<file path="config.mk">
export PLATFORM = asap7
export DESIGN_NAME = dpram_port_arbiter
export DESIGN_NICKNAME = d
export VERILOG_FILES = /design/src/rtl/dpram_arb_pkg.sv /design/src/rtl/rr_priority_arbiter.sv /design/src/rtl/dpram_port_arbiter.sv
export SDC_FILE = /design/constraint.sdc
export NUM_CORES = 1
export LEC_CHECK = 0
export BUFFER_PORTS_ARGS = -buffer_cell BUFx2_ASAP7_75t_R
export CAP_MARGIN = 30
export CORE_MARGIN = 1.2
export CORE_UTILIZATION = 39
export CORNER = TC
export CTS_CLUSTER_DIAMETER = 25
export CTS_CLUSTER_SIZE = 20
export DETAILED_ROUTE_END_ITERATION = 16
export GPL_TIMING_DRIVEN = 0
export PLACE_DENSITY = 0.71
export SETUP_SLACK_MARGIN = 2.0
export SLEW_MARGIN = 10
export SYNTH_ARGS = -nofsm -noshare
export SYNTH_HDL_FRONTEND = slang
export SYNTH_SLANG_ARGS = --single-unit
</file>
<file path="constraint.sdc">
# times in ps, capacitances in fF
create_clock -name clk -period 284 [get_ports clk]
set_input_delay 42.6 -clock clk [delete_from_list [all_inputs] [get_ports clk]]
set_output_delay 42.6 -clock clk [all_outputs]
set_load 5 [all_outputs]
</file>
<file path="src/rtl/dpram_arb_pkg.sv">
// Shared types and default widths for the dual-port RAM port arbiter.
// Structs carry maximum-width fields so any legal parameterisation fits.
package dpram_arb_pkg;

    localparam int NUM_REQ_DEF    = 4;
    localparam int DATA_WIDTH_DEF = 8;
    localparam int ADDR_WIDTH_DEF = 4;
    localparam int WR_LATENCY_DEF = 1;
    localparam int RD_LATENCY_DEF = 1;
    localparam int MAX_ID_WIDTH   = 3;
    localparam int MAX_ADDR_WIDTH = 16;

    typedef enum logic [1:0] {
        RUN   = 2'd0,
        DRAIN = 2'd1,
        HALT  = 2'd2
    } arb_state_e;

    typedef struct packed {
        logic                      valid;
        logic [MAX_ID_WIDTH-1:0]   id;
    } rd_pipe_t;

    typedef struct packed {
        logic                      valid;
        logic [MAX_ADDR_WIDTH-1:0] addr;
    } wr_track_t;

endpackage

</file>
<file path="src/rtl/rr_priority_arbiter.sv">
// Combinational round-robin search: first eligible requester at or after ptr.
// The pointer register itself lives in the parent.
module rr_priority_arbiter #(
    parameter int NUM_REQ  = 4,
    parameter int ID_WIDTH = $clog2(NUM_REQ)
) (
    input  logic [NUM_REQ-1:0]  eligible,
    input  logic [ID_WIDTH-1:0] ptr,
    output logic [NUM_REQ-1:0]  gnt,
    output logic [ID_WIDTH-1:0] next_ptr
);

    int   idx;
    logic found;

    // Rotating priority search; pointer holds when nothing is granted
    always_comb begin
        gnt      = {NUM_REQ{1'b0}};
        next_ptr = ptr;
        found    = 1'b0;
        idx      = 0;
        for (int i = 0; i < NUM_REQ; i++) begin
            idx = ((int'(ptr) + i) >= NUM_REQ) ? (int'(ptr) + i - NUM_REQ) : (int'(ptr) + i);
            if (!found && eligible[idx]) begin
                gnt[idx] = 1'b1;
                next_ptr = (idx == NUM_REQ - 1) ? {ID_WIDTH{1'b0}} : ID_WIDTH'(idx + 1);
                found    = 1'b1;
            end else begin
                found    = found;
            end
        end
    end

endmodule

</file>
<file path="src/rtl/dpram_port_arbiter.sv">
// Round-robin arbiter sharing one RAM port among NUM_REQ requesters, with drain/halt.
// DPRAM_ARB_RAW_STALL_EN compiles in the write tracker that stalls reads hitting recent writes.
module dpram_port_arbiter
    import dpram_arb_pkg::*;
#(
    parameter int NUM_REQ    = NUM_REQ_DEF,
    parameter int DATA_WIDTH = DATA_WIDTH_DEF,
    parameter int ADDR_WIDTH = ADDR_WIDTH_DEF,
    parameter int WR_LATENCY = WR_LATENCY_DEF,
    parameter int RD_LATENCY = RD_LATENCY_DEF,
    parameter int ID_WIDTH   = $clog2(NUM_REQ)
) (
    input  logic                          clk,
    input  logic                          rst,
    input  logic [NUM_REQ-1:0]            i_req,
    input  logic [NUM_REQ-1:0]            i_we,
    input  logic [NUM_REQ*ADDR_WIDTH-1:0] i_addr,
    input  logic [NUM_REQ*DATA_WIDTH-1:0] i_din,
    output logic [NUM_REQ-1:0]            o_gnt,
    output logic                          o_mem_en,
    output logic                          o_mem_we,
    output logic [ADDR_WIDTH-1:0]         o_mem_addr,
    output logic [DATA_WIDTH-1:0]         o_mem_din,
    input  logic [DATA_WIDTH-1:0]         i_mem_rdata,
    output logic [NUM_REQ-1:0]            o_rvalid,
    output logic [DATA_WIDTH-1:0]         o_rdata,
    input  logic                          i_drain,
    output logic                          o_idle
);

    arb_state_e            state;
    arb_state_e            state_next;
    logic [ID_WIDTH-1:0]   ptr;
    logic [ID_WIDTH-1:0]   ptr_next;
    logic [ID_WIDTH-1:0]   port_id;
    logic [ID_WIDTH-1:0]   gnt_idx;
    logic [NUM_REQ-1:0]    blocked;
    logic [NUM_REQ-1:0]    eligible;
    logic [NUM_REQ-1:0]    gnt;
    logic                  gnt_any;
    logic                  grant_allowed;
    logic                  pipe_busy;
    logic                  trk_busy;
    rd_pipe_t              rd_pipe [RD_LATENCY];

`ifdef DPRAM_ARB_RAW_STALL_EN
    wr_track_t             wr_track [WR_LATENCY];
    logic [ADDR_WIDTH-1:0] req_addr;
    logic                  hit;

    // Read-after-write hazard: compare each read against the port write and tracker
    always_comb begin
        blocked  = {NUM_REQ{1'b0}};
        req_addr = {ADDR_WIDTH{1'b0}};
        hit      = 1'b0;
        trk_busy = o_mem_en && o_mem_we;
        for (int i = 0; i < WR_LATENCY; i++) begin
            trk_busy = trk_busy || wr_track[i].valid;
        end
        for (int k = 0; k < NUM_REQ; k++) begin
            req_addr = i_addr[k*ADDR_WIDTH +: ADDR_WIDTH];
            hit      = o_mem_en && o_mem_we && (o_mem_addr == req_addr);
            for (int i = 0; i < WR_LATENCY; i++) begin
                hit = hit || (wr_track[i].valid &&
                              (wr_track[i].addr == MAX_ADDR_WIDTH'(req_addr)));
            end
            blocked[k] = !i_we[k] && hit;
        end
    end

    // Write tracker shifts each port write through the commit window
    always_ff @(posedge clk) begin
        if (rst) begin
            for (int i = 0; i < WR_LATENCY; i++) begin
                wr_track[i] <= '0;
            end
        end else begin
            wr_track[0] <= {o_mem_en && o_mem_we, MAX_ADDR_WIDTH'(o_mem_addr)};
            for (int i = 1; i < WR_LATENCY; i++) begin
                wr_track[i] <= wr_track[i-1];
            end
        end
    end
`else
    assign blocked  = {NUM_REQ{1'b0}};
    assign trk_busy = 1'b0;
`endif

    assign grant_allowed = (state == RUN) && !i_drain && !rst;
    assign eligible      = i_req & ~blocked & {NUM_REQ{grant_allowed}};

    rr_priority_arbiter #(
        .NUM_REQ  (NUM_REQ),
        .ID_WIDTH (ID_WIDTH)
    ) u_rr (
        .eligible (eligible),
        .ptr      (ptr),
        .gnt      (gnt),
        .next_ptr (ptr_next)
    );

    assign o_gnt   = gnt;
    assign gnt_any = |gnt;

    // Encode the one-hot grant into an index
    always_comb begin
        gnt_idx = {ID_WIDTH{1'b0}};
        for (int k = 0; k < NUM_REQ; k++) begin
            gnt_idx = gnt_idx | (gnt[k] ? ID_WIDTH'(k) : {ID_WIDTH{1'b0}});
        end
    end

    // Register the granted command onto the memory port
    always_ff @(posedge clk) begin
        if (rst) begin
            o_mem_en   <= 1'b0;
            o_mem_we   <= 1'b0;
            o_mem_addr <= {ADDR_WIDTH{1'b0}};
            o_mem_din  <= {DATA_WIDTH{1'b0}};
            port_id    <= {ID_WIDTH{1'b0}};
        end else if (gnt_any) begin
            o_mem_en   <= 1'b1;
            o_mem_we   <= i_we[gnt_idx];
            o_mem_addr <= i_addr[int'(gnt_idx)*ADDR_WIDTH +: ADDR_WIDTH];
            o_mem_din  <= i_din[int'(gnt_idx)*DATA_WIDTH +: DATA_WIDTH];
            port_id    <= gnt_idx;
        end else begin
            o_mem_en   <= 1'b0;
            o_mem_we   <= 1'b0;
        end
    end

    // Read pipe tracks the owner of each read until its data returns
    always_ff @(posedge clk) begin
        if (rst) begin
            for (int i = 0; i < RD_LATENCY; i++) begin
                rd_pipe[i] <= '0;
            end
        end else begin
            rd_pipe[0] <= {o_mem_en && !o_mem_we, MAX_ID_WIDTH'(port_id)};
            for (int i = 1; i < RD_LATENCY; i++) begin
                rd_pipe[i] <= rd_pipe[i-1];
            end
        end
    end

    // A read still on the port counts as in flight
    always_comb begin
        pipe_busy = o_mem_en && !o_mem_we;
        for (int i = 0; i < RD_LATENCY; i++) begin
            pipe_busy = pipe_busy || rd_pipe[i].valid;
        end
    end

    // Response routing from the pipe head
    always_comb begin
        o_rvalid = {NUM_REQ{1'b0}};
        for (int k = 0; k < NUM_REQ; k++) begin
            o_rvalid[k] = rd_pipe[RD_LATENCY-1].valid &&
                          (rd_pipe[RD_LATENCY-1].id == MAX_ID_WIDTH'(k));
        end
    end

    assign o_rdata = i_mem_rdata;
    assign o_idle  = (state == HALT);

    // Drain/halt state transitions
    always_comb begin
        case (state)
            RUN:     state_next = i_drain ? DRAIN : RUN;
            DRAIN:   state_next = (!pipe_busy && !trk_busy) ? HALT : DRAIN;
            HALT:    state_next = i_drain ? HALT : RUN;
            default: state_next = RUN;
        endcase
    end

    // State and round-robin pointer registers
    always_ff @(posedge clk) begin
        if (rst) begin
            state <= RUN;
            ptr   <= {ID_WIDTH{1'b0}};
        end else begin
            state <= state_next;
            ptr   <= ptr_next;
        end
    end

endmodule

</file>
==> results.md, run 1 <==
| Parameter | Value |
| --- | --- |
| Status | finished, violations left |
| Violations in the final reports | setup timing |
| Most common cell after layout, fill and taps aside | BUFx2 |
| Number of buffers inserted by port buffering | 88 |
| CTS Root Cell | BUFx2 |
| Rel. slew slack | 84.81% |
| Total core area | 63.00 sq um |
| Cell depth of the worst flop-to-flop path | 9 |
| Worst Path Max Fanout | 8 |
| Final core utilization | 61.84% |
| First-pass iteration count of the detailed router | 3 |
| Combined area of the multi-input logic cells | 17.22 sq um |
| Routed length on M3 | 311 microns |
| CP Capture Type | primary output |
| Fraction of layout instances using a drive strength above 1 | 57.60% |
| Post-route fraction of the period consumed by the critical path | 122.4% |
| Total Die Area | 110.2 sq um |
| Clock tree from TritonCTS | done |
| Detailed-route vias per instance | 6.190 |
| Number of remaining DRC errors | 0 |
| Total power | 364.1 uW |
| Final count of pins violating max slew | 0 |
| Static leakage | 0.03943 uW |
| Count of endpoints failing setup in the final report | 21 |
| VDD IR max | 2.683 mV |
| Slew at the pin closest to its max-slew limit | 48.59 ps |
| Starting density of the core | 40.59% |
| Number of distinct standard cells referenced by the synthesized netlist | 34 |
| Portion of total power attributed to sequential cells | 34.2% |
| RSZ-0062 raised after global routing | true |
| Number of maximum-capacitance constraint violations | 0 |
| Post-layout instance count excluding filler cells | 400 |
| Switching power as a share of total power | 35.22% |
| CTS clock-pin slew for the worst setup and hold paths | 41 ps |
| Share of async-settable or async-resettable flops after synthesis | 0% |
| Worst-case clock skew | 3.901 ps |
| Path type of the worst setup path | reg -> out |
| Area fraction in compound gates after synthesis | 29.65% |
| Total Neg Setup Slack | -710.6 ps |
| Clock buffers created by TritonCTS | 3 |
| M4 wirelength from detailed routing | 101 microns |
| Clock latency on the worst-skew pair | 49 ps |
| Number of diodes added for antenna fixing | 0 |
| Remaining global-route overflow | 0 |
| Dominant combinational cell family by area after synthesis | simple AND/OR/NAND/NOR gates |
| Clock sink count | 23 |
| Maximum level of the CTS H-tree | 1 |
| Die Y-Extent | 10.50 microns |
| # nets final | 410 |
| Syn. warnings | 1 |
| Post-detailed-route count of antenna-violating nets | 0 |
| Routed length on M2 | 255 microns |
| Vias in the first global route | 2445 |
| Average cell area after synthesis | 0.1152 sq um |
| Worst hold slack | 1.517 ps |
| Weighted congestion reported at the end of routability-driven placement | 0.5083 |
| First-pass GRT wire length | 1130 microns |
| Area share of fa/ha/maj cells after synthesis | 0% |
| Area added between synthesis and finish | 52.34% |
| Min cycle time layout | 347.5 ps |
| Number of buffers inserted by hold repair at cts | 0 |
| Fill cells | 339 |
| WL/cell | 1.783 microns |
| Synthesis-stage register bit count | 23 |
| I/O pins | 98 |
| Psw | 128.2 uW |
| Total routing usage reported by global routing | 7.916% |
| Class of the most critical hold timing path | in -> reg |
| Share of power burned in the clock network | 15.4% |
| Total number of placement rows | 29 |
| Pin count of the biggest net entering global routing | 14 |
| Number of cells in the design after placement | 368 |
| Cell area after synthesis | 25.57 sq um |
| Logic gate share of total power | 50.4% |
| Total wire length after detailed routing | 713 microns |
| Starting DRC count in detailed routing | 39 |
| Required time of the critical path | 241 ps |
| Clk buf depth | 2 |
| Startpoint type of the worst setup path | flop |
| Simple-gate area share of the yosys netlist | 32.78% |
| Cells after synthesis | 222 |
| Area used by sequential logic in the layout | 6.707 sq um |
| Prevailing post-synth register cell | DFFHQNx1 |
| Leading cell types in the layout, fill and taps excluded | BUFx2, INVx1, AO21x1, DFFHQNx1, BUFx6f |
| Highest clock rate | 2878 MHz |
| Sequential share of the synthesized area | 26.23% |
| Total nets after synthesis | 289 |
| Total vias in the final route | 2476 |
| Cell-internal power | 235.9 uW |
| Worst Setup Slack, final | -63.50 ps |
| Data arrival time of the critical path | 305 ps |
| Pwr dens | 9347 nW/um^2 |
| Xor-xnor portion of the synthesized cell area | 0% |
| Chip width | 10.50 microns |
| DP HPWL | 539.3 microns |
| Hold Violations, Final | 0 |
| Number of cells on the worst hold path | 2 |
==> area by class of cell <==
cell class	instances	area share, %
Buffer	19	4.790
Inverter	31	3.481
Clock buffer	4	1.085
Timing Repair Buffer	116	24.89
Multi-Input combinational cell	149	44.20
Sequential cell	23	17.22
Tap cell	58	4.341
==> logic make-up (layout without fill, tap and decap cells) <==
logic type             count (synthesis)  after routing
AOI/OAI and AO/OA                     64             64
buffers and inverters                 50            170
DFF                                   23             23
and+or+nand+nor                       85             85
==> critical path: stages (launching register included) <==
cell and delay [ps]:
DFFHQNx1 71, AND2x4 34, BUFx6f 19, AND3x4 30, OR2x6 29, NAND2x1 10
AO22x1 21, AND2x2 21, BUFx6f 19
==> flip-flops by register name, summed over array words and instances, names as in the netlist <==
register,cells
ptr,2
port_id,2
state,2
rd_pipe,3
o_mem_en,1
o_mem_din,8
o_mem_addr,4
o_mem_we,1
==> metrics by stage <==
step	worst slack, ps	cell area [sq um]
final	-63.50	38.96
after CTS	-61.89	38.70
after detailed placement	-46.90	34.31
after global placement	-49.50	34.31
after floorplan	-6.979	26.20
after global routing	-72.36	38.96
==> power by group through the flow <==
stage	combinational (uW)	sequential [uW]	clock, uW
3_5_place_dp	152	130	0
2_1_floorplan	112	129	0
3_3_place_gp	151	130	0
6_report	184	125	55.9
4_1_cts	183	125	56.3
5_1_grt	191	125	58.2
==> metal layers <==
layer	share of wire (%)	vias up	GRT usage, %
M1	-	1016	-
M2	36	1245	16.35
M3	44	172	15.03
M4	14	43	4.056
M5	6.3	0	3.335
M6	0	0	0
M7	0	-	0
==> path summary, 6_finish.rpt <==
check / from / endpoint / slack [ps]
worst max register to register: state[1] / o_mem_addr[0] / -45
worst min register to register: port_id[0] / rd_pipe[0][0] / 50
worst min-delay path: rst / rd_pipe[0][0] / 2
worst max-delay path: state[1] / o_gnt[0] / -63
==> Yosys cell counts (3+ instances only) <==
| master | number | area share, % |
|---|---|---|
| OAI22x1 | 4 | 2.3 |
| OA31x2 | 3 | 2.6 |
| OR4x1 | 3 | 1.2 |
| AND2x2 | 25 | 8.6 |
| OR2x2 | 4 | 1.4 |
| NAND2x1 | 11 | 3.8 |
| NOR2x1 | 5 | 1.7 |
| AND2x4 | 4 | 2.3 |
| AND5x1 | 4 | 1.8 |
| AOI21x1 | 4 | 1.8 |
| DFFHQNx1 | 23 | 26 |
| OR5x1 | 4 | 1.8 |
| INVx1 | 31 | 5.3 |
| OA211x2 | 3 | 1.4 |
| AO221x1 | 6 | 3.4 |
| AO32x1 | 7 | 3.2 |
| OA21x2 | 6 | 2.4 |
| AO21x1 | 24 | 8.2 |
| OR3x1 | 4 | 1.4 |
| BUFx2 | 16 | 4.6 |
| AND3x1 | 16 | 5.5 |
==> what timing repair did <==
action,4_1_cts,5_1_grt
pin swaps,18,6
setup endpoints to repair,19,20
setup buffers,23,2
gates resized for setup,37,2
cloned,3,0
No activity file was read; power rests on OpenSTA's default activity.
==> inputs of run 2 (changes only) <==
- CORE_ASPECT_RATIO: default -> 1.2
==> results.md, run 2 (synthesis gave the netlist of run 1 again) <==
| Parameter | Value |
| --- | --- |
| Clk buf depth | 2 |
| Clock latency on the worst-skew pair | 49 ps |
| Highest clock rate | 2851 MHz |
| Total vias in the final route | 2477 |
| Worst reg2reg startpoint | state[0] |
| Startpoint type of the worst setup path | flop |
| Clock buffers created by TritonCTS | 3 |
| RSZ-0062 raised after global routing | true |
| First-pass iteration count of the detailed router | 3 |
| Largest registers in the final layout | o_mem_din: 8 flops, o_mem_addr: 4 flops, rd_pipe: 3 flops |
| Weighted congestion reported at the end of routability-driven placement | 0.5165 |
| Fill cells | 376 |
| Hold Violations, Final | 0 |
| Total wire length after detailed routing | 728 microns |
| Pwr dens | 9126 nW/um^2 |
| Required time of the critical path | 241 ps |
| DP HPWL | 548.3 microns |
| Leading cell types in the layout, fill and taps excluded | BUFx2, INVx1, AO21x1, DFFHQNx1, AND2x2 |
| VDD IR max | 2.481 mV |
| Slew at the pin closest to its max-slew limit | 54.15 ps |
| Most common cell after layout, fill and taps aside | BUFx2 |
| Remaining global-route overflow | 0 |
| Total Die Area | 110.4 sq um |
| Path type of the worst setup path | reg -> out |
| Number of diodes added for antenna fixing | 0 |
| Reg2Reg Setup Slack | -58 ps |
| Data arrival time of the critical path | 308 ps |
| Worst Path Max Fanout | 8 |
| Final core utilization | 59.42% |
| Min cycle time layout | 350.7 ps |
| Number of buffers inserted by hold repair at cts | 0 |
| Number of remaining DRC errors | 0 |
| Maximum level of the CTS H-tree | 1 |
| Worst-case clock skew | 3.272 ps |
| Class of the most critical hold timing path | in -> reg |
| CTS Root Cell | BUFx2 |
| Number of cells on the worst hold path | 2 |
| Detailed-route vias per instance | 6.208 |
| Die Y-Extent | 11.27 microns |
| Final count of pins violating max slew | 0 |
| Cell depth of the worst flop-to-flop path | 10 |
| Vias in the first global route | 2434 |
| Total core area | 63.45 sq um |
| Post-layout instance count excluding filler cells | 399 |
| M2 layer usage reported by global route | 16.70% |
| CP Capture Type | primary output |
| Static leakage | 0.03678 uW |
| WL/cell | 1.825 microns |
| I/O pins | 98 |
| Total number of placement rows | 32 |
| Total routing usage reported by global routing | 7.819% |
| Fraction of layout instances using a drive strength above 1 | 57.01% |
| Starting DRC count in detailed routing | 90 |
| Pin count of the biggest net entering global routing | 13 |
| Total power | 344.1 uW |
| First-pass GRT wire length | 1118 microns |
| Number of cells in the design after placement | 374 |
| Worst hold endpoint | rd_pipe[0][1] |
| Rel. slew slack | 83.08% |
| Worst setup slack after placement | -47.35 ps |
| Register containing the most flip-flops in the final layout | o_mem_din |
| Launch instance of the worst min-delay path | rst |
| Count of endpoints failing setup in the final report | 20 |
| Clock sink count | 23 |
| M3 track demand over resource in global routing | 14.84% |
| Violations in the final reports | setup timing |
| Flip-flop count of the largest register, all copies and words added | 8 |
| Post-route fraction of the period consumed by the critical path | 123.5% |
| Post-detailed-route count of antenna-violating nets | 0 |
| Total Neg Setup Slack | -872.0 ps |
| Area added between synthesis and finish | 47.44% |
| Number of maximum-capacitance constraint violations | 0 |
| # nets final | 403 |
| CTS clock-pin slew for the worst setup and hold paths | 39 ps |
| M4 global-route usage | 2.641% |
| Area used by sequential logic in the layout | 6.721 sq um |
| Worst reg2reg endpoint | o_mem_din[2] |
| Combined area of the multi-input logic cells | 16.87 sq um |
| Number of buffers inserted by port buffering | 88 |
| Worst Setup Slack, final | -66.71 ps |
| Chip width | 9.792 microns |
| Status | finished, violations left |
| Grt peak-use layer | M2 |
| Starting density of the core | 40.30% |
| Clock tree from TritonCTS | done |
-- run 2: worst max-delay path, cell delays in order (launching register included) --
cell      delay (ps)
DFFHQNx2          75
AND2x4            31
AND5x1            29
OR5x1             58
BUFx6f            24
AND2x2            19
BUFx4f            21
-- run 2: area by class of cell --
class	count	area share (%)
multi-input cells	149	44.74
clock buffers	4	0.7734
repair buffers	109	23.36
flip-flops and latches	23	17.83
well taps	64	4.950
plain buffers	19	4.718
inverters	31	3.635
-- run 2: timing repair --
action / 4_1_cts / 5_1_grt
setup buffers: 17 / 3
pin swaps: 24 / 17
gates resized for setup: 23 / 5
gates cloned: 2 / 0
hold endpoints to repair: 0 / 0
setup endpoints to repair: 17 / 20
-- run 2: worst max-delay path by stage --
stage	start	endpoint	slack, ps	cells past startpoint
2_1_floorplan	state[0]	o_mem_addr[1]	-7	7
3_3_place_gp	ptr[1]	o_gnt[2]	-48	6
3_5_place_dp	ptr[1]	o_gnt[2]	-47	6
4_1_cts	state[0]	o_gnt[0]	-65	8
5_1_grt	state[0]	o_gnt[0]	-74	8
6_report	state[0]	o_gnt[2]	-67	6
-- run 2: report_power, final --
part | switching, uW | internal, uW
clock | 29.7 | 14.4
sequential | 7.22 | 118
combinational | 88.8 | 86.1
total | 126 | 218
-- run 2: metal layers --
| layer | part of all wire, % | vias to the layer above | routed length, microns |
|---|---|---|---|
| M1 | - | 1002 | - |
| M2 | 38 | 1258 | 273 |
| M3 | 44 | 164 | 317 |
| M4 | 10 | 53 | 75 |
| M5 | 8.4 | 0 | 61 |
| M6 | 0 | 0 | 0 |
| M7 | 0 | - | 0 |
-- run 2: stage by stage --
step / area (sq um) / hold WS, ps
2_1_floorplan: 26.20 / 49.86
3_3_place_gp: 34.48 / 51.23
3_5_place_dp: 34.48 / 51.30
4_1_cts: 37.30 / 2.747
5_1_grt: 37.70 / 2.189
6_report: 37.70 / 3.391
==> inputs of run 3 (changes only) <==
- SKIP_CTS_REPAIR_TIMING: default -> 1
==> results.md, run 3 (synthesis gave the netlist of run 1 again) <==
| Parameter | Value |
| --- | --- |
| Psw | 124.8 uW |
| Status | finished, violations left |
| Portion of total power attributed to sequential cells | 37.4% |
| Violations in the final reports | setup timing |
| Critical path buffer and inverter count | 2 |
| Routed length on M3 | 311 microns |
| Placed inst area | 34.48 sq um |
| Detailed-route vias per instance | 6.141 |
| Starting density of the core | 40.30% |
| Combined area of the multi-input logic cells | 17.06 sq um |
| Total routing usage reported by global routing | 7.427% |
| VDD IR max | 2.123 mV |
| Worst reg2reg endpoint | o_mem_din[2] |
| DP HPWL | 548.3 microns |
| Min cycle time layout | 364.5 ps |
| Crit-path leading delay family | simple AND/OR/NAND/NOR gates |
| Reg2Reg Setup Slack | -43 ps |
| Flip-flop count of the largest register, all copies and words added | 8 |
| CTS clock-pin slew for the worst setup and hold paths | 39 ps |
| Routed length on M2 | 277 microns |
| Area of all placed cells without fillers | 37.30 sq um |
| Worst Setup Slack, final | -80.45 ps |
| Required time of the critical path | 241 ps |
| Area added between synthesis and finish | 45.84% |
| Critical Path Stages | 6 |
| Class of the most critical hold timing path | in -> reg |
| Pwr dens | 9095 nW/um^2 |
| Count of endpoints failing setup in the final report | 19 |
| Worst reg2reg startpoint | state[0] |
| Largest registers in the final layout | o_mem_din: 8 flops, o_mem_addr: 4 flops, rd_pipe: 3 flops |
| Most common cell after layout, fill and taps aside | BUFx2 |
| Clock sink count | 23 |
| Worst setup slack after placement | -47.35 ps |
| Post-detailed-route count of antenna-violating nets | 0 |
| Clk buf depth | 2 |
| Number of diodes added for antenna fixing | 0 |
| Die Y-Extent | 11.27 microns |
| Post-route fraction of the period consumed by the critical path | 128.3% |
| I/O pins | 98 |
| Data arrival time of the critical path | 322 ps |
| Worst Path Max Fanout | 6 |
| Area used by sequential logic in the layout | 6.751 sq um |
| Total vias in the final route | 2432 |
| Clock buffers created by TritonCTS | 3 |
| Share of power burned in the clock network | 12.9% |
| Register containing the most flip-flops in the final layout | o_mem_din |
| Highest clock rate | 2744 MHz |
| Total core area | 63.45 sq um |
| Total number of placement rows | 32 |
| Total Neg Setup Slack | -747.1 ps |
| Number of cells on the worst hold path | 2 |
| # nets final | 400 |
| Starting DRC count in detailed routing | 59 |
| Weighted congestion reported at the end of routability-driven placement | 0.5165 |
| Chip width | 9.792 microns |
| Slew at the pin closest to its max-slew limit | 57.19 ps |
| Clock latency on the worst-skew pair | 49 ps |
| Fraction of layout instances using a drive strength above 1 | 57.23% |
| Remaining global-route overflow | 0 |
| CP Capture Type | primary output |
| Total wire length after detailed routing | 719 microns |
| Final count of pins violating max slew | 0 |
| First-pass iteration count of the detailed router | 3 |
| Fill cells | 373 |
| RSZ-0062 raised after global routing | true |
| Vias in the first global route | 2312 |
| Number of remaining DRC errors | 0 |
| Number of buffers inserted by port buffering | 88 |
| Number of cells in the design after placement | 374 |
| First-pass GRT wire length | 1069 microns |
| Worst hold endpoint | rd_pipe[0][0] |
| Launch instance of the worst min-delay path | rst |
| Number of maximum-capacitance constraint violations | 0 |
| Switching power as a share of total power | 36.78% |
| Cell-internal power | 214.4 uW |
| Maximum level of the CTS H-tree | 1 |
| Static leakage | 0.03562 uW |
| Slowest cell on the critical path | DFFHQNx2 |
| Path type of the worst setup path | reg -> out |
| Logic gate share of total power | 49.7% |
| Cell depth of the worst flop-to-flop path | 8 |
| Total Die Area | 110.4 sq um |
| Startpoint type of the worst setup path | flop |
| Final core utilization | 58.78% |
| Post-layout instance count excluding filler cells | 396 |
| Leading cell types in the layout, fill and taps excluded | BUFx2, INVx1, AO21x1, AND2x2, DFFHQNx1 |
| Hold Violations, Final | 0 |
| Largest incremental delay on the critical path | 82 ps |
| Rel. slew slack | 82.13% |
| M4 wirelength from detailed routing | 66 microns |
| Worst-case clock skew | 3.260 ps |
| CTS Root Cell | BUFx2 |
| Critical Path, Cell by Cell | AND2x4, AND5x2, OR5x1, BUFx6f, AND2x4, BUFx6f |
| WL/cell | 1.816 microns |
| Clock tree from TritonCTS | done |
| Pin count of the biggest net entering global routing | 13 |
-- run 3: cell types whose count changed in the layout (fill, tap and decap cells not counted), moves of 2 or more --
cell,delta
BUFx6f,-4
BUFx2,+3
BUFx3,-3
DFFHQNx2,+2
AND2x2,+2
DFFHQNx1,-2
-- run 3: layout make-up --
type | count | share of cell area, %
repair buffers | 105 | 21.93
flip-flops and latches | 23 | 18.10
inverters | 31 | 3.675
multi-input cells | 150 | 45.74
plain buffers | 19 | 4.769
clock buffers | 4 | 0.7819
well taps | 64 | 5.004
-- run 3: worst max-delay path by stage --
| stage | start | slack, ps | endpoint |
|---|---|---|---|
| after floorplan | state[0] | -7 | o_mem_addr[1] |
| after global placement | ptr[1] | -48 | o_gnt[2] |
| after detailed placement | ptr[1] | -47 | o_gnt[2] |
| after CTS | ptr[1] | -109 | o_gnt[2] |
| after global routing | state[0] | -88 | o_gnt[2] |
| final | state[0] | -80 | o_gnt[2] |
-- run 3: power by group through the flow --
stage	sequential [uW]	clock, uW	combinational (uW)
3_3_place_gp	130	0	151
5_1_grt	128	46.9	176
6_report	127	43.9	169
2_1_floorplan	129	0	112
4_1_cts	126	44.8	152
3_5_place_dp	130	0	152
-- run 3: metrics by stage --
stage | hold slack, ps | power (uW)
2_1_floorplan | 49.86 | 241.2
3_3_place_gp | 51.23 | 281.4
3_5_place_dp | 51.30 | 282.1
4_1_cts | 2.748 | 323.0
5_1_grt | 2.292 | 350.3
6_report | 4.274 | 339.2
-- run 3: routing by layer --
metal | vias to the layer above | GRT usage [%] | share of wire, %
M7 | - | 0 | 0
M6 | 0 | 0 | 0
M5 | 0 | 4.090 | 8.9
M4 | 52 | 2.605 | 9.2
M3 | 166 | 13.62 | 43
M2 | 1217 | 16.15 | 39
M1 | 997 | - | -
-- run 3: worst reg2reg max path, stage by stage, from the launching register on --
cell and delay, ps:
DFFHQNx2 82, AND2x4 34, AND5x2 29, OR5x1 62
BUFx3 30, BUFx6f 19, BUFx6f 18, AO32x1 30
OA31x2 25
